==> src/rtl/cc_matrix_max7219_tx_pkg.sv <==
// cc_matrix_max7219_tx shared definitions:
// MAX7219 register map, init table, FSM encoding.
package cc_matrix_max7219_tx_pkg;

  localparam logic [7:0] ADDR_DIGIT0    = 8'h01;
  localparam logic [7:0] ADDR_DECODE    = 8'h09;
  localparam logic [7:0] ADDR_INTENSITY = 8'h0A;
  localparam logic [7:0] ADDR_SCANLIMIT = 8'h0B;
  localparam logic [7:0] ADDR_SHUTDOWN  = 8'h0C;
  localparam logic [7:0] ADDR_TEST      = 8'h0F;

  localparam int INIT_WORDS  = 5;
  localparam int FRAME_WORDS = 8;

  typedef enum logic [2:0] {
    ST_INIT,
    ST_IDLE,
    ST_LOAD_WORD,
    ST_SHIFT,
    ST_LATCH
  } state_t;

  function automatic int word_cycles(int clkdiv);
    return 33 * clkdiv;
  endfunction

  function automatic logic [15:0] init_word(
    logic [2:0] idx,
    logic [3:0] intensity
  );
    logic [15:0] w;
    case (idx)
      3'd0:    w = {ADDR_TEST, 8'h00};
      3'd1:    w = {ADDR_DECODE, 8'h00};
      3'd2:    w = {ADDR_INTENSITY, 4'h0, intensity};
      3'd3:    w = {ADDR_SCANLIMIT, 8'h07};
      3'd4:    w = {ADDR_SHUTDOWN, 8'h01};
      default: w = 16'h0000;
    endcase
    return w;
  endfunction

endpackage

==> src/rtl/cc_matrix_max7219_tx_if.sv <==
// cc_matrix_max7219_tx frame handshake:
// eight row buses plus valid/ready and done.
interface cc_matrix_max7219_tx_if #(
  parameter int DW = 8
);
  logic [DW-1:0] CC_MATRIX_TX_ROW_0_In_Bus;
  logic [DW-1:0] CC_MATRIX_TX_ROW_1_In_Bus;
  logic [DW-1:0] CC_MATRIX_TX_ROW_2_In_Bus;
  logic [DW-1:0] CC_MATRIX_TX_ROW_3_In_Bus;
  logic [DW-1:0] CC_MATRIX_TX_ROW_4_In_Bus;
  logic [DW-1:0] CC_MATRIX_TX_ROW_5_In_Bus;
  logic [DW-1:0] CC_MATRIX_TX_ROW_6_In_Bus;
  logic [DW-1:0] CC_MATRIX_TX_ROW_7_In_Bus;
  logic          CC_MATRIX_TX_VALID_InHigh;
  logic          CC_MATRIX_TX_READY_OutHigh;
  logic          CC_MATRIX_TX_DONE_OutHigh;

  modport master (
    output CC_MATRIX_TX_ROW_0_In_Bus, CC_MATRIX_TX_ROW_1_In_Bus,
    output CC_MATRIX_TX_ROW_2_In_Bus, CC_MATRIX_TX_ROW_3_In_Bus,
    output CC_MATRIX_TX_ROW_4_In_Bus, CC_MATRIX_TX_ROW_5_In_Bus,
    output CC_MATRIX_TX_ROW_6_In_Bus, CC_MATRIX_TX_ROW_7_In_Bus,
    output CC_MATRIX_TX_VALID_InHigh,
    input  CC_MATRIX_TX_READY_OutHigh, CC_MATRIX_TX_DONE_OutHigh
  );

  modport slave (
    input  CC_MATRIX_TX_ROW_0_In_Bus, CC_MATRIX_TX_ROW_1_In_Bus,
    input  CC_MATRIX_TX_ROW_2_In_Bus, CC_MATRIX_TX_ROW_3_In_Bus,
    input  CC_MATRIX_TX_ROW_4_In_Bus, CC_MATRIX_TX_ROW_5_In_Bus,
    input  CC_MATRIX_TX_ROW_6_In_Bus, CC_MATRIX_TX_ROW_7_In_Bus,
    input  CC_MATRIX_TX_VALID_InHigh,
    output CC_MATRIX_TX_READY_OutHigh, CC_MATRIX_TX_DONE_OutHigh
  );
endinterface

==> src/rtl/cc_matrix_max7219_tx_shifter.sv <==
// 16-bit MAX7219 word serialiser: LOAD low for 16 bits,
// then LOAD high for one divider period as the word gap.
module cc_spi_word_shifter #(
  parameter int CLKDIV = 4
) (
  input  logic        clk,
  input  logic        rst_n,
  input  logic [15:0] word,
  input  logic        start,
  output logic        din,
  output logic        sclk,
  output logic        load,
  output logic        last,
  output logic        done
);

  localparam logic [7:0] DIV_MAX = 8'(CLKDIV - 1);

  logic        busy;
  logic        gap;
  logic [7:0]  div;
  logic [3:0]  bitcnt;
  logic [15:0] sr;

  assign din  = sr[15];
  assign last = busy & ~gap & sclk & (div == DIV_MAX)
              & (bitcnt == 4'd0);
  assign done = busy & gap & (div == DIV_MAX);

  // divider, bit counter and shift register; start wins over all
  always_ff @(posedge clk) begin
    if (!rst_n) begin
      busy   <= 1'b0;
      gap    <= 1'b0;
      div    <= 8'd0;
      bitcnt <= 4'd15;
      sr     <= 16'h0000;
      sclk   <= 1'b0;
      load   <= 1'b1;
    end else if (start) begin
      busy   <= 1'b1;
      gap    <= 1'b0;
      div    <= 8'd0;
      bitcnt <= 4'd15;
      sr     <= word;
      sclk   <= 1'b0;
      load   <= 1'b0;
    end else if (busy) begin
      if (div == DIV_MAX) begin
        div <= 8'd0;
        if (gap) begin
          busy <= 1'b0;
          gap  <= 1'b0;
        end else if (!sclk) begin
          sclk <= 1'b1;
        end else begin
          sclk <= 1'b0;
          sr   <= {sr[14:0], 1'b0};
          if (bitcnt == 4'd0) begin
            load <= 1'b1;
            gap  <= 1'b1;
          end else begin
            bitcnt <= bitcnt - 4'd1;
          end
        end
      end else begin
        div <= div + 8'd1;
      end
    end
  end

endmodule

==> src/rtl/cc_matrix_max7219_tx.sv <==
// MAX7219 transmit end: sends the init words after reset,
// then serialises each accepted 8-row frame as digit words.
module cc_matrix_max7219_tx
  import cc_matrix_max7219_tx_pkg::*;
#(
  parameter int         DATAWIDTH_BUS = 8,
  parameter int         CLKDIV        = 4,
  parameter logic [3:0] INTENSITY     = 4'h8
) (
  input  logic                  CC_MATRIX_TX_CLOCK_50,
  input  logic                  CC_MATRIX_TX_RESET_InLow,
  cc_matrix_max7219_tx_if.slave bus,
  output logic                  CC_MATRIX_TX_DIN_Out,
  output logic                  CC_MATRIX_TX_CLK_Out,
  output logic                  CC_MATRIX_TX_LOAD_Out
);

  logic clk;
  logic rst_n;
  assign clk   = CC_MATRIX_TX_CLOCK_50;
  assign rst_n = CC_MATRIX_TX_RESET_InLow;

  state_t state, nxt_state;
  logic [2:0] idx, nxt_idx;
  logic       init_q, nxt_init;
  logic       done_q, nxt_done;
  logic       start, cap, last_word;
  logic       sh_last, sh_done;
  logic [15:0] word;
  logic [DATAWIDTH_BUS-1:0] row_sel;
  logic [7:0][DATAWIDTH_BUS-1:0] rows_in, fbuf;

  assign rows_in[0] = bus.CC_MATRIX_TX_ROW_0_In_Bus;
  assign rows_in[1] = bus.CC_MATRIX_TX_ROW_1_In_Bus;
  assign rows_in[2] = bus.CC_MATRIX_TX_ROW_2_In_Bus;
  assign rows_in[3] = bus.CC_MATRIX_TX_ROW_3_In_Bus;
  assign rows_in[4] = bus.CC_MATRIX_TX_ROW_4_In_Bus;
  assign rows_in[5] = bus.CC_MATRIX_TX_ROW_5_In_Bus;
  assign rows_in[6] = bus.CC_MATRIX_TX_ROW_6_In_Bus;
  assign rows_in[7] = bus.CC_MATRIX_TX_ROW_7_In_Bus;

  assign bus.CC_MATRIX_TX_READY_OutHigh = (state == ST_IDLE);
  assign bus.CC_MATRIX_TX_DONE_OutHigh  = done_q;

  // FSM state, word index, init/frame mode and done pulse
  always_ff @(posedge clk) begin
    if (!rst_n) begin
      state  <= ST_INIT;
      idx    <= 3'd0;
      init_q <= 1'b1;
      done_q <= 1'b0;
    end else begin
      state  <= nxt_state;
      idx    <= nxt_idx;
      init_q <= nxt_init;
      done_q <= nxt_done;
    end
  end

  // frame buffer: rows are frozen on the accept edge
  always_ff @(posedge clk) begin
    if (cap) fbuf <= rows_in;
  end

  // next state; start fires on the cycle before LOAD falls
  always_comb begin
    nxt_state = state;
    nxt_idx   = idx;
    nxt_init  = init_q;
    nxt_done  = 1'b0;
    start     = 1'b0;
    cap       = 1'b0;
    last_word = init_q ? (idx == 3'(INIT_WORDS - 1))
                       : (idx == 3'(FRAME_WORDS - 1));
    unique case (state)
      ST_INIT: begin
        start     = 1'b1;
        nxt_idx   = 3'd0;
        nxt_init  = 1'b1;
        nxt_state = ST_LOAD_WORD;
      end
      ST_IDLE: begin
        if (bus.CC_MATRIX_TX_VALID_InHigh) begin
          start     = 1'b1;
          cap       = 1'b1;
          nxt_idx   = 3'd0;
          nxt_init  = 1'b0;
          nxt_state = ST_LOAD_WORD;
        end
      end
      ST_LOAD_WORD: nxt_state = ST_SHIFT;
      ST_SHIFT: begin
        if (sh_last) nxt_state = ST_LATCH;
      end
      ST_LATCH: begin
        if (sh_done) begin
          if (last_word) begin
            nxt_state = ST_IDLE;
            nxt_done  = ~init_q;
          end else begin
            start     = 1'b1;
            nxt_idx   = idx + 3'd1;
            nxt_state = ST_LOAD_WORD;
          end
        end
      end
      default: nxt_state = ST_INIT;
    endcase
    row_sel = cap ? rows_in[nxt_idx] : fbuf[nxt_idx];
    word    = nxt_init ? init_word(nxt_idx, INTENSITY)
                       : {ADDR_DIGIT0 + 8'(nxt_idx), row_sel};
  end

  cc_spi_word_shifter #(
    .CLKDIV(CLKDIV)
  ) u_shifter (
    .clk   (clk),
    .rst_n (rst_n),
    .word  (word),
    .start (start),
    .din   (CC_MATRIX_TX_DIN_Out),
    .sclk  (CC_MATRIX_TX_CLK_Out),
    .load  (CC_MATRIX_TX_LOAD_Out),
    .last  (sh_last),
    .done  (sh_done)
  );

endmodule

==> src/flat_wrapper.sv <==
// flat-port wrapper written by rule: the top's interface ports become plain ports
module cc_matrix_max7219_tx_flat import cc_matrix_max7219_tx_pkg::*;
#(
  parameter int         DATAWIDTH_BUS = 8,
  parameter int         CLKDIV        = 4,
  parameter logic [3:0] INTENSITY     = 4'h8
)
  (CC_MATRIX_TX_CLOCK_50, CC_MATRIX_TX_RESET_InLow, CC_MATRIX_TX_DIN_Out, CC_MATRIX_TX_CLK_Out, CC_MATRIX_TX_LOAD_Out, bus_CC_MATRIX_TX_ROW_0_In_Bus, bus_CC_MATRIX_TX_ROW_1_In_Bus, bus_CC_MATRIX_TX_ROW_2_In_Bus, bus_CC_MATRIX_TX_ROW_3_In_Bus, bus_CC_MATRIX_TX_ROW_4_In_Bus, bus_CC_MATRIX_TX_ROW_5_In_Bus, bus_CC_MATRIX_TX_ROW_6_In_Bus, bus_CC_MATRIX_TX_ROW_7_In_Bus, bus_CC_MATRIX_TX_VALID_InHigh, bus_CC_MATRIX_TX_READY_OutHigh, bus_CC_MATRIX_TX_DONE_OutHigh);
  cc_matrix_max7219_tx_if bus_i ();
  input  logic CC_MATRIX_TX_CLOCK_50;
  input  logic CC_MATRIX_TX_RESET_InLow;
  output logic CC_MATRIX_TX_DIN_Out;
  output logic CC_MATRIX_TX_CLK_Out;
  output logic CC_MATRIX_TX_LOAD_Out;
  input wire logic [$bits(bus_i.CC_MATRIX_TX_ROW_0_In_Bus)-1:0] bus_CC_MATRIX_TX_ROW_0_In_Bus;
  input wire logic [$bits(bus_i.CC_MATRIX_TX_ROW_1_In_Bus)-1:0] bus_CC_MATRIX_TX_ROW_1_In_Bus;
  input wire logic [$bits(bus_i.CC_MATRIX_TX_ROW_2_In_Bus)-1:0] bus_CC_MATRIX_TX_ROW_2_In_Bus;
  input wire logic [$bits(bus_i.CC_MATRIX_TX_ROW_3_In_Bus)-1:0] bus_CC_MATRIX_TX_ROW_3_In_Bus;
  input wire logic [$bits(bus_i.CC_MATRIX_TX_ROW_4_In_Bus)-1:0] bus_CC_MATRIX_TX_ROW_4_In_Bus;
  input wire logic [$bits(bus_i.CC_MATRIX_TX_ROW_5_In_Bus)-1:0] bus_CC_MATRIX_TX_ROW_5_In_Bus;
  input wire logic [$bits(bus_i.CC_MATRIX_TX_ROW_6_In_Bus)-1:0] bus_CC_MATRIX_TX_ROW_6_In_Bus;
  input wire logic [$bits(bus_i.CC_MATRIX_TX_ROW_7_In_Bus)-1:0] bus_CC_MATRIX_TX_ROW_7_In_Bus;
  input wire logic [$bits(bus_i.CC_MATRIX_TX_VALID_InHigh)-1:0] bus_CC_MATRIX_TX_VALID_InHigh;
  output wire logic [$bits(bus_i.CC_MATRIX_TX_READY_OutHigh)-1:0] bus_CC_MATRIX_TX_READY_OutHigh;
  output wire logic [$bits(bus_i.CC_MATRIX_TX_DONE_OutHigh)-1:0] bus_CC_MATRIX_TX_DONE_OutHigh;
  assign bus_i.CC_MATRIX_TX_ROW_0_In_Bus = bus_CC_MATRIX_TX_ROW_0_In_Bus;
  assign bus_i.CC_MATRIX_TX_ROW_1_In_Bus = bus_CC_MATRIX_TX_ROW_1_In_Bus;
  assign bus_i.CC_MATRIX_TX_ROW_2_In_Bus = bus_CC_MATRIX_TX_ROW_2_In_Bus;
  assign bus_i.CC_MATRIX_TX_ROW_3_In_Bus = bus_CC_MATRIX_TX_ROW_3_In_Bus;
  assign bus_i.CC_MATRIX_TX_ROW_4_In_Bus = bus_CC_MATRIX_TX_ROW_4_In_Bus;
  assign bus_i.CC_MATRIX_TX_ROW_5_In_Bus = bus_CC_MATRIX_TX_ROW_5_In_Bus;
  assign bus_i.CC_MATRIX_TX_ROW_6_In_Bus = bus_CC_MATRIX_TX_ROW_6_In_Bus;
  assign bus_i.CC_MATRIX_TX_ROW_7_In_Bus = bus_CC_MATRIX_TX_ROW_7_In_Bus;
  assign bus_i.CC_MATRIX_TX_VALID_InHigh = bus_CC_MATRIX_TX_VALID_InHigh;
  assign bus_CC_MATRIX_TX_READY_OutHigh = bus_i.CC_MATRIX_TX_READY_OutHigh;
  assign bus_CC_MATRIX_TX_DONE_OutHigh = bus_i.CC_MATRIX_TX_DONE_OutHigh;
  cc_matrix_max7219_tx #(.DATAWIDTH_BUS(DATAWIDTH_BUS), .CLKDIV(CLKDIV), .INTENSITY(INTENSITY)) u_core (.CC_MATRIX_TX_CLOCK_50(CC_MATRIX_TX_CLOCK_50), .CC_MATRIX_TX_RESET_InLow(CC_MATRIX_TX_RESET_InLow), .bus(bus_i), .CC_MATRIX_TX_DIN_Out(CC_MATRIX_TX_DIN_Out), .CC_MATRIX_TX_CLK_Out(CC_MATRIX_TX_CLK_Out), .CC_MATRIX_TX_LOAD_Out(CC_MATRIX_TX_LOAD_Out));
endmodule
==> config.mk <==
export PLATFORM = asap7
export DESIGN_NAME = cc_matrix_max7219_tx_flat
export DESIGN_NICKNAME = d
export VERILOG_FILES = /design/src/rtl/cc_matrix_max7219_tx_pkg.sv /design/src/rtl/cc_matrix_max7219_tx_if.sv /design/src/rtl/cc_matrix_max7219_tx_shifter.sv /design/src/rtl/cc_matrix_max7219_tx.sv /design/src/flat_wrapper.sv
export SDC_FILE = /design/constraint.sdc
export NUM_CORES = 1
export LEC_CHECK = 0
export BUFFER_PORTS_ARGS = -buffer_cell BUFx2_ASAP7_75t_R
export CAP_MARGIN = 20
export CORE_MARGIN = 0.5
export CORE_UTILIZATION = 35
export CORNER = WC
export DETAILED_ROUTE_END_ITERATION = 8
export PLACE_DENSITY = 0.65
export SYNTH_ARGS = -nofsm -noshare
export SYNTH_HDL_FRONTEND = slang
export SYNTH_SLANG_ARGS = --single-unit
==> constraint.sdc <==
# times in ps, capacitances in fF
create_clock -name CC_MATRIX_TX_CLOCK_50 -period 842 [get_ports CC_MATRIX_TX_CLOCK_50]
set_clock_uncertainty 5 [all_clocks]
set_input_delay 168.4 -clock CC_MATRIX_TX_CLOCK_50 [delete_from_list [all_inputs] [get_ports CC_MATRIX_TX_CLOCK_50]]
set_output_delay 168.4 -clock CC_MATRIX_TX_CLOCK_50 [all_outputs]
set_load 1 [all_outputs]
### After elaboration in Yosys (flattened, before gate mapping)

Cells that the tools add are included.

* bits of input ports: 67
* latch bits: 0
* word-level logic and storage cells: 108
* memories: 0
* flip-flop bits (word level): 104
* bits in writable memories: 0
* bits in read-only memories: 0

* bitwise gates (word level): 10
* reduce and logical (&&, ||, !) cells: 15
* add/subtract/negate cells: 4
* shift operators: 0
* equality and inequality tests: 15
* order comparisons: 1
* multipliers: 0
* divide/modulo/power cells: 0
* multiplexer cells: 44

Operator list (count)
* two-way mux 16 bit: 6
* case mux 12 bit (5 select lines): 1
* binary-select mux 8 bit (select 3 bit): 2
* two-way mux 8 bit: 4
* two-way mux 1 bit: 20
* two-way mux 3 bit: 6
* case mux 3 bit (5 select lines): 1
* == test 3 x 2 -> 1 bit, second input constant: 4
* == test 3 bit, second input constant: 4
* AND reduction 5 bit: 2
* case mux 3 bit (3 select lines): 1
* adder 8 x 1 -> 8 bit, second input constant: 1
* == test 8 x 2 -> 1 bit, second input constant: 1
* AND reduction 4 bit: 2
* nonzero test 2 bit: 4
* AND 1 bit: 6
* == test 3 x 1 -> 1 bit, second input constant: 2
* logical NOT 3 bit: 2
* inequality test 2 x 1 -> 1 bit, second input constant: 3
* AND reduction 3 bit: 2
* adder 1 x 3 -> 4 bit, first input constant: 1
* logical NOT 4 bit: 1
* less-than comparator 3 x 4 -> 1 bit, second input constant: 1
* NOT 1 bit: 4
* other kinds (8): 8

### Longest topological paths before layout

Gate-level depths: netlist of the first run.

* depth after elaboration: 10
* mapped depth: 12
* gate-level depth less buffers: 8

### Hierarchy

A second synthesis of the first run with hierarchy kept.

* cell total of the unflattened synthesis: 660
* area total of the unflattened synthesis: 84.579 sq um

Modules (own cells, without submodules)
* cc_matrix_max7219_tx: cells an instance 460, times used 1, area each 58.699 sq um
* cc_spi_word_shifter: cells an instance 200, times used 1, area each 25.880 sq um

### Worst setup path before layout of the first run

No wires, ideal clock.

* path type: input -> register
* start point: in bus_CC_MATRIX_TX_VALID_InHigh
* end point: reg u_core.u_shifter.sr[3]
* slack: 184.6 ps
* setup time: 27.6 ps
* stages: 11
* arrival: 624.8 ps
* path buffers: 4
* cell sequence: BUFx2 > OA211x2 > OR2x2 > BUFx8 > OAI21x1 > BUFx3 > AO21x1 > AO21x1 > AND4x1 > OA211x2 > BUFx2

* word-level cells in the longest chain between the ends: 7

RTL lines
* start, declared: RTL line flat_wrapper.sv:23 `input wire logic [$bits(bus_i.CC_MATRIX_TX_VALID_InHigh)-1:0] bus_CC_MATRIX_TX_VALID_InHigh;`
* two-way mux 3 bit: RTL line cc_matrix_max7219_tx.sv:83 `if (bus.CC_MATRIX_TX_VALID_InHigh) begin`
* case mux 3 bit (3 select lines): RTL line cc_matrix_max7219_tx.sv:75 `unique case (state)`
* binary-select mux 8 bit (select 3 bit): RTL line cc_matrix_max7219_tx.sv:109 `row_sel = cap ? rows_in[nxt_idx] : fbuf[nxt_idx];`
* two-way mux 8 bit (implied by the code): RTL line cc_matrix_max7219_tx.sv:109
* two-way mux 8 bit: RTL line cc_matrix_max7219_tx.sv:109
* two-way mux 16 bit: RTL line cc_matrix_max7219_tx.sv:110 `word = nxt_init ? init_word(nxt_idx, INTENSITY)`
* two-way mux 16 bit: RTL line cc_matrix_max7219_tx_shifter.sv:40 `end else if (start) begin`
* end signal, assigned: RTL line cc_matrix_max7219_tx_shifter.sv:45 `sr <= word;`
* end signal, assigned: RTL line cc_matrix_max7219_tx_shifter.sv:58 `sr <= {sr[14:0], 1'b0};`
* end, declared: RTL line cc_matrix_max7219_tx_shifter.sv:23 `logic [15:0] sr;`

Parallel ways exist; a longest one is shown, timed or not. The select of a mux whose other input is x is not followed.
A chain may end at the register's enable or synchronous reset.

### Worst setup path in the final report of the first run

* start point: reg u_core.state[1]
* end point: reg u_core.u_shifter.sr[3]

* word-level cells in the longest chain between the ends: 7

RTL lines
* start, declared: RTL line cc_matrix_max7219_tx.sv:23 `state_t state, nxt_state;`
* start signal, assigned: RTL line cc_matrix_max7219_tx.sv:53 `state <= nxt_state;`
* == test 3 bit, or another cell as far along: RTL line cc_matrix_max7219_tx.sv:75
* case mux 3 bit (3 select lines): RTL line cc_matrix_max7219_tx.sv:75
* binary-select mux 8 bit (select 3 bit): RTL line cc_matrix_max7219_tx.sv:109
* two-way mux 8 bit (implied by the code): RTL line cc_matrix_max7219_tx.sv:109
* two-way mux 8 bit: RTL line cc_matrix_max7219_tx.sv:109
* two-way mux 16 bit: RTL line cc_matrix_max7219_tx.sv:110
* two-way mux 16 bit: RTL line cc_matrix_max7219_tx_shifter.sv:40

Parallel ways exist; a longest one is shown, timed or not. The select of a mux whose other input is x is not followed.

==> results of run 1 <==
==> logic make-up (layout without fill, tap and decap cells) <==
| kind of cell | count (synthesis) | after routing | share of synthesized area (%) |
|---|---|---|---|
| compound gates | 214 | 214 | 29.1 |
| flops | 104 | 104 | 38.5 |
| buf+inv | 93 | 127 | 9.67 |
| simple gates | 191 | 191 | 21.8 |
| xor+xnor | 5 | 5 | 1.02 |
==> cell usage in the layout (no fill, tap or decap), types with 2 or more instances in the layout <==
cell | Yosys | layout
XNOR2x2 | 2 | 2
XOR2x2 | 3 | 3
OA22x2 | 3 | 3
AND5x1 | 3 | 3
INVx5 | 0 | 2
AOI21x1 | 13 | 13
AND4x1 | 7 | 7
AO21x1 | 96 | 96
NOR2x1 | 67 | 67
OA21x2 | 18 | 18
AO221x1 | 7 | 7
CKINVDCx8 | 0 | 2
AND3x1 | 23 | 23
OR3x1 | 26 | 26
AO22x1 | 5 | 5
AOI211x1 | 4 | 4
AND2x2 | 15 | 15
BUFx4 | 0 | 9
OAI21x1 | 11 | 11
DFFHQNx1 | 104 | 104
OR4x1 | 6 | 6
OR2x2 | 13 | 13
INVx6 | 0 | 2
OA211x2 | 44 | 44
AO32x1 | 3 | 3
BUFx2 | 31 | 72
NAND2x1 | 26 | 26
AND4x2 | 2 | 2
OAI22x1 | 6 | 6
INVx1 | 36 | 36
==> routing by layer <==
layer / share of wire [%] / wire length (µm)
M2: 42 / 637
M3: 48 / 730
M4: 7.1 / 107
M5: 2.2 / 33
M6: 0 / 0
M7: 0 / 0
==> final cells by class <==
type	instances	area (µm²)	share of cell area, %
inverter	37	1.63	1.95
multi-input combinational	410	40.9	48.9
timing repair buffer	74	5.45	6.52
clock buffer	10	1.04	1.24
sequential	104	30.3	36.3
clock inverter	6	1.08	1.29
tap	110	3.21	3.84
==> stage by stage <==
stage	cells	setup slack, ps	cell area, µm²	power (mW)
after detailed placement	735	140	81.5	0.354
after floorplan	607	185	78.8	0.339
final	751	125	83.6	0.413
after global routing	751	113	83.6	0.427
after global placement	735	149	81.5	0.352
after CTS	751	142	83.6	0.414
==> worst paths after layout <==
check                                      from                endpoint  slack, ps  cells after the start
worst min register to register   u_core.fbuf[0]          u_core.fbuf[0]         74                      1
worst max-delay path            u_core.state[1]  u_core.u_shifter.sr[3]        125                      9
worst min-delay path             u_core.fbuf[0]          u_core.fbuf[0]         74                      1
worst max register to register  u_core.state[1]  u_core.u_shifter.sr[3]        125                      9
==> registers in the layout, indices dropped and copies added, names as in the netlist, 3 cells and up <==
name	flops
u_core.fbuf	64
u_core.u_shifter.sr	16
u_core.u_shifter.div	8
u_core.u_shifter.bitcnt	4
u_core.idx	3
u_core.state	3
==> power groups by stage <==
stage | clock [mW] | sequential [mW] | combinational [mW]
floorplan | 0 | 0.219 | 0.120
global placement | 0 | 0.226 | 0.126
detailed placement | 0 | 0.226 | 0.128
CTS | 0.0656 | 0.221 | 0.128
global route | 0.0684 | 0.223 | 0.135
finish | 0.0645 | 0.220 | 0.128
==> impl_metrics.tcl, run 1 <==
set metrics [dict create \
    hold_path_class "reg -> reg" \
    crit_fanout 43 \
    cts.repair.resized 0 \
    cp.arrival_ps 791 \
    synthTopCellsByArea "DFFHQNx1, AO21x1, NOR2x1" \
    slowest_stage "DFFHQNx1" \
    p_int_uw 289 \
    cp-start-kind "flop" \
    vias_per_cell 7.13 \
    yosysTopAreaCell "DFFHQNx1" \
    swShare_pct 29.7 \
    clk_pin_slew_ps 50 \
    power_frac_comb_pct 31.0 \
    whs_ps 73.8 \
    fillers 1075 \
    overflow 0 \
    drtPass1Iterations 4 \
    grt_pass1_wl_um 2420 \
    wirelength_um 1510 \
    leakage_nw 939 \
    grt_usage_pct 7.09 \
    period_share_pct 85.1 \
    drtIter0Drc 146 \
    rsz0062_at_grt "no" \
    tritoncts "built" \
    drive_gt1_share_pct 30.4 \
    dieWidth_um 16.0 \
    ys_ff_latch 104 \
    synth.most_common_cell "DFFHQNx1" \
    ys_seq_area_share_pct 38.5 \
    vias 5354 \
    m3_usage_pct 13.9 \
    synth.distinct_cells 40 \
    power_density_nw_per_um2 4940 \
    hpwl_um 1080 \
    coreArea_um2 222 \
    seqPwrFrac_pct 53.4 \
    die_h_um 16.0 \
    ant_nets 0 \
    cts.sinks 104 \
    grt_pass1_vias 5021 \
    fin_crit_ps 717 \
    synthArstFlopShare_pct 0 \
    max_stage_delay_ps 140 \
    syn_avg_cell_area_um2 0.130 \
    synthesis.nets 674 \
    max-vdd-ir-drop_v 0.00113 \
    setup_viol 0 \
    rows 55 \
    cts_made_buffers 9 \
    max_cap_viol_count 0 \
    clockBufferDepth 2 \
    yosysWarnings 1 \
    nets 703 \
    cts_setup_buffers 0 \
    crit_path_end_kind "flop" \
    critPathKind "reg -> reg" \
    setup_tns_ps 0 \
    grt_start_max_net_pins 60 \
    worstPathBufferInverterCount 2 \
    wl_per_cell_um 2.01 \
    start_util_pct 35.5 \
    areaGrowthSynthToFinish_pct 6.06 \
    syn_area_um2 78.8 \
    routabilityCongestion 0.554 \
    crit_chain "INVx1 -> OR4x1 -> OR3x2 -> OAI21x1 -> BUFx3 -> OA21x2 -> AO221x1 -> AND4x1 -> OA211x2" \
    io_buffers 71 \
    fmax_mhz 1400 \
    htreeDepth 3 \
    cts_root_buf "BUFx4" \
    dieArea_um2 256 \
    slew_viol_final 0 \
    ios 72 \
    drc_errors 0 \
    synth_top_flop_cell "DFFHQNx1" \
    yosys-top-cells-count "DFFHQNx1, AO21x1, NOR2x1" \
    finalHoldViolCount 0 \
    insertedDiodeCount 0 \
    slew-limit-headroom_pct 11.3 \
    p_clk_share_pct 15.6 \
    grtUsagem4_pct 1.95 \
    cpLargestDelayFamily "simple AND/OR/NAND/NOR gates" \
    fin_util_pct 37.7 \
    cp.required_ps 916 \
    synth_top_area_share_pct 38.5 \
    ctsHoldBuffers 0 \
    outcome "finished clean" \
    worstMarginPinSlew_ps 284 \
    grt.busiest_layer "M2" \
    clk_latency_ps 100 \
    grt_use_m2_pct 17.0 \
    synth_cells 607 \
    p_sw_uw 123 \
]
Note: power is estimated with default switching activity, not from simulation.
==> run 2, diff against run 1 <==
- clock period: 842 -> 780 ps (I/O delays scaled with it)
==> run 2 against run 1 <==
Compared with the run above:
- cell count rose by 0.67%
- largest power group unchanged
- die area did not move
- first-iteration DRC count decreased by 7.5%
- power is 12% higher
- hold slack improved by 0.50 ps
- worst setup slack got worse by 13 ps
- non-clock buffer count up 5
- critical endpoint unchanged
==> impl_metrics.tcl, run 2 (synthesis gave the netlist of run 1 again) <==
set metrics [dict create \
    vias 5389 \
    htreeDepth 3 \
    top_register "u_core.fbuf" \
    io_buffers 71 \
    die_h_um 16.0 \
    grt_pass1_wl_um 2460 \
    clockBufferDepth 2 \
    ios 72 \
    grt_start_max_net_pins 74 \
    hold_path_class "in -> reg" \
    slowest_stage "DFFHQNx1" \
    ant_nets 0 \
    grt_pass1_vias 5191 \
    power_density_nw_per_um2 5450 \
    cts_setup_buffers 0 \
    start_util_pct 35.5 \
    crit_path_end_kind "flop" \
    setup_tns_ps 0 \
    max_stage_delay_ps 123 \
    cts_root_buf "BUFx4" \
    grt_usage_pct 7.22 \
    period_share_pct 85.5 \
    slew_viol_final 0 \
    cp-start-kind "flop" \
    leakage_nw 969 \
    hpwl_um 1090 \
    largest_register_ffs 64 \
    fmax_mhz 1500 \
    fin_util_pct 38.2 \
    wirelength_um 1490 \
    worstMarginPinSlew_ps 285 \
    fillers 1084 \
    crit_fanout 21 \
    rsz0062_at_grt "no" \
    outcome "finished clean" \
    ctsHoldBuffers 0 \
    finalHoldViolCount 0 \
    tritoncts "built" \
    final_common_cell "DFFHQNx1" \
    cp.required_ps 853 \
    coreArea_um2 222 \
    setup_viol 0 \
    wl_per_cell_um 1.97 \
    rrSetupSlack_ps 113 \
    areaGrowthSynthToFinish_pct 7.54 \
    cts.repair.resized 0 \
    cp.arrival_ps 740 \
    cpLargestDelayFamily "simple AND/OR/NAND/NOR gates" \
    drtIter0Drc 135 \
    nets 708 \
    max-vdd-ir-drop_v 0.00131 \
    clk_latency_ps 101 \
    dieWidth_um 16.0 \
    drive_gt1_share_pct 31.0 \
    worstPathBufferInverterCount 2 \
    slew-limit-headroom_pct 10.9 \
    final_cell_mix "DFFHQNx1, AO21x1, BUFx2" \
    power_uw 462 \
    drc_errors 0 \
    critPathKind "reg -> reg" \
    routabilityCongestion 0.557 \
    fin_crit_ps 667 \
    drtPass1Iterations 4 \
    reg_top3 "u_core.fbuf x64, u_core.u_shifter.sr x16, u_core.u_shifter.div x8" \
    cts_made_buffers 9 \
    max_cap_viol_count 0 \
    rows 55 \
    overflow 0 \
    clk_pin_slew_ps 50 \
    crit_chain "INVx1 -> OR4x1 -> OR3x2 -> OAI21x1 -> BUFx6f -> OA21x2 -> AO221x1 -> AND4x1 -> OA211x2" \
    insertedDiodeCount 0 \
    cts.sinks 104 \
    vias_per_cell 7.13 \
    dieArea_um2 256 \
]
[run 2: cell count changes in the layout (fill, tap and decap cells not counted), sizes merged]
cell / delta
BUF: +7
INV: -2
[run 2: cell type report]
class                           count  area (µm²)  share of cell area, %
Clock buffer                       12        1.91                   2.25
Clock inverter                      4       0.875                   1.03
Inverter                           37        1.63                   1.93
Multi-Input combinational cell    410        40.9                   48.2
Sequential cell                   104        30.3                   35.8
Tap cell                          110        3.21                   3.78
Timing Repair Buffer               79        5.95                   7.02
[run 2: routing by layer]
metal  GRT usage, %  vias to the layer above  routed length, µm
M1                -                     2193                  -
M2             16.9                     2898                626
M3             14.3                      261                729
M4             2.10                       37                104
M5             1.79                        0                 33
M6                0                        0                  0
M7                0                        -                  0
[run 2: worst register-to-register path: stages, from the launching register on]
cell	delay, ps
DFFHQNx1	123
INVx1	57
OR4x1	72
OR3x2	94
OAI21x1	69
BUFx6f	65
OA21x2	38
AO221x1	36
AND4x1	47
OA211x2	40
[run 2: path summary, 6_finish.rpt]
check / start / endpoint / cells after the start
min reg2reg: u_core.fbuf[0] / u_core.fbuf[0] / 1
max: u_core.state[0] / u_core.u_shifter.sr[3] / 9
max reg2reg: u_core.state[0] / u_core.u_shifter.sr[3] / 9
min: bus_CC_MATRIX_TX_ROW_1_In_Bus[4] / u_core.fbuf[12] / 2
[run 2: metrics by stage]
step	hold slack (ps)	std cells	worst slack (ps)	instance area, µm²
3_5_place_dp	74.8	740	122	82.0
2_1_floorplan	70.4	607	135	78.8
6_report	74.3	756	113	84.8
3_3_place_gp	72.5	740	129	82.0
4_1_cts	72.7	756	119	84.8
5_1_grt	66.4	756	96.2	84.8
[run 2: where the power goes]
group	leakage (nW)	internal (mW)	total, mW	switching [mW]
registers	302	0.204	0.237	0.0330
clock network	44.1	0.0414	0.0857	0.0443
logic	622	0.0849	0.139	0.0535
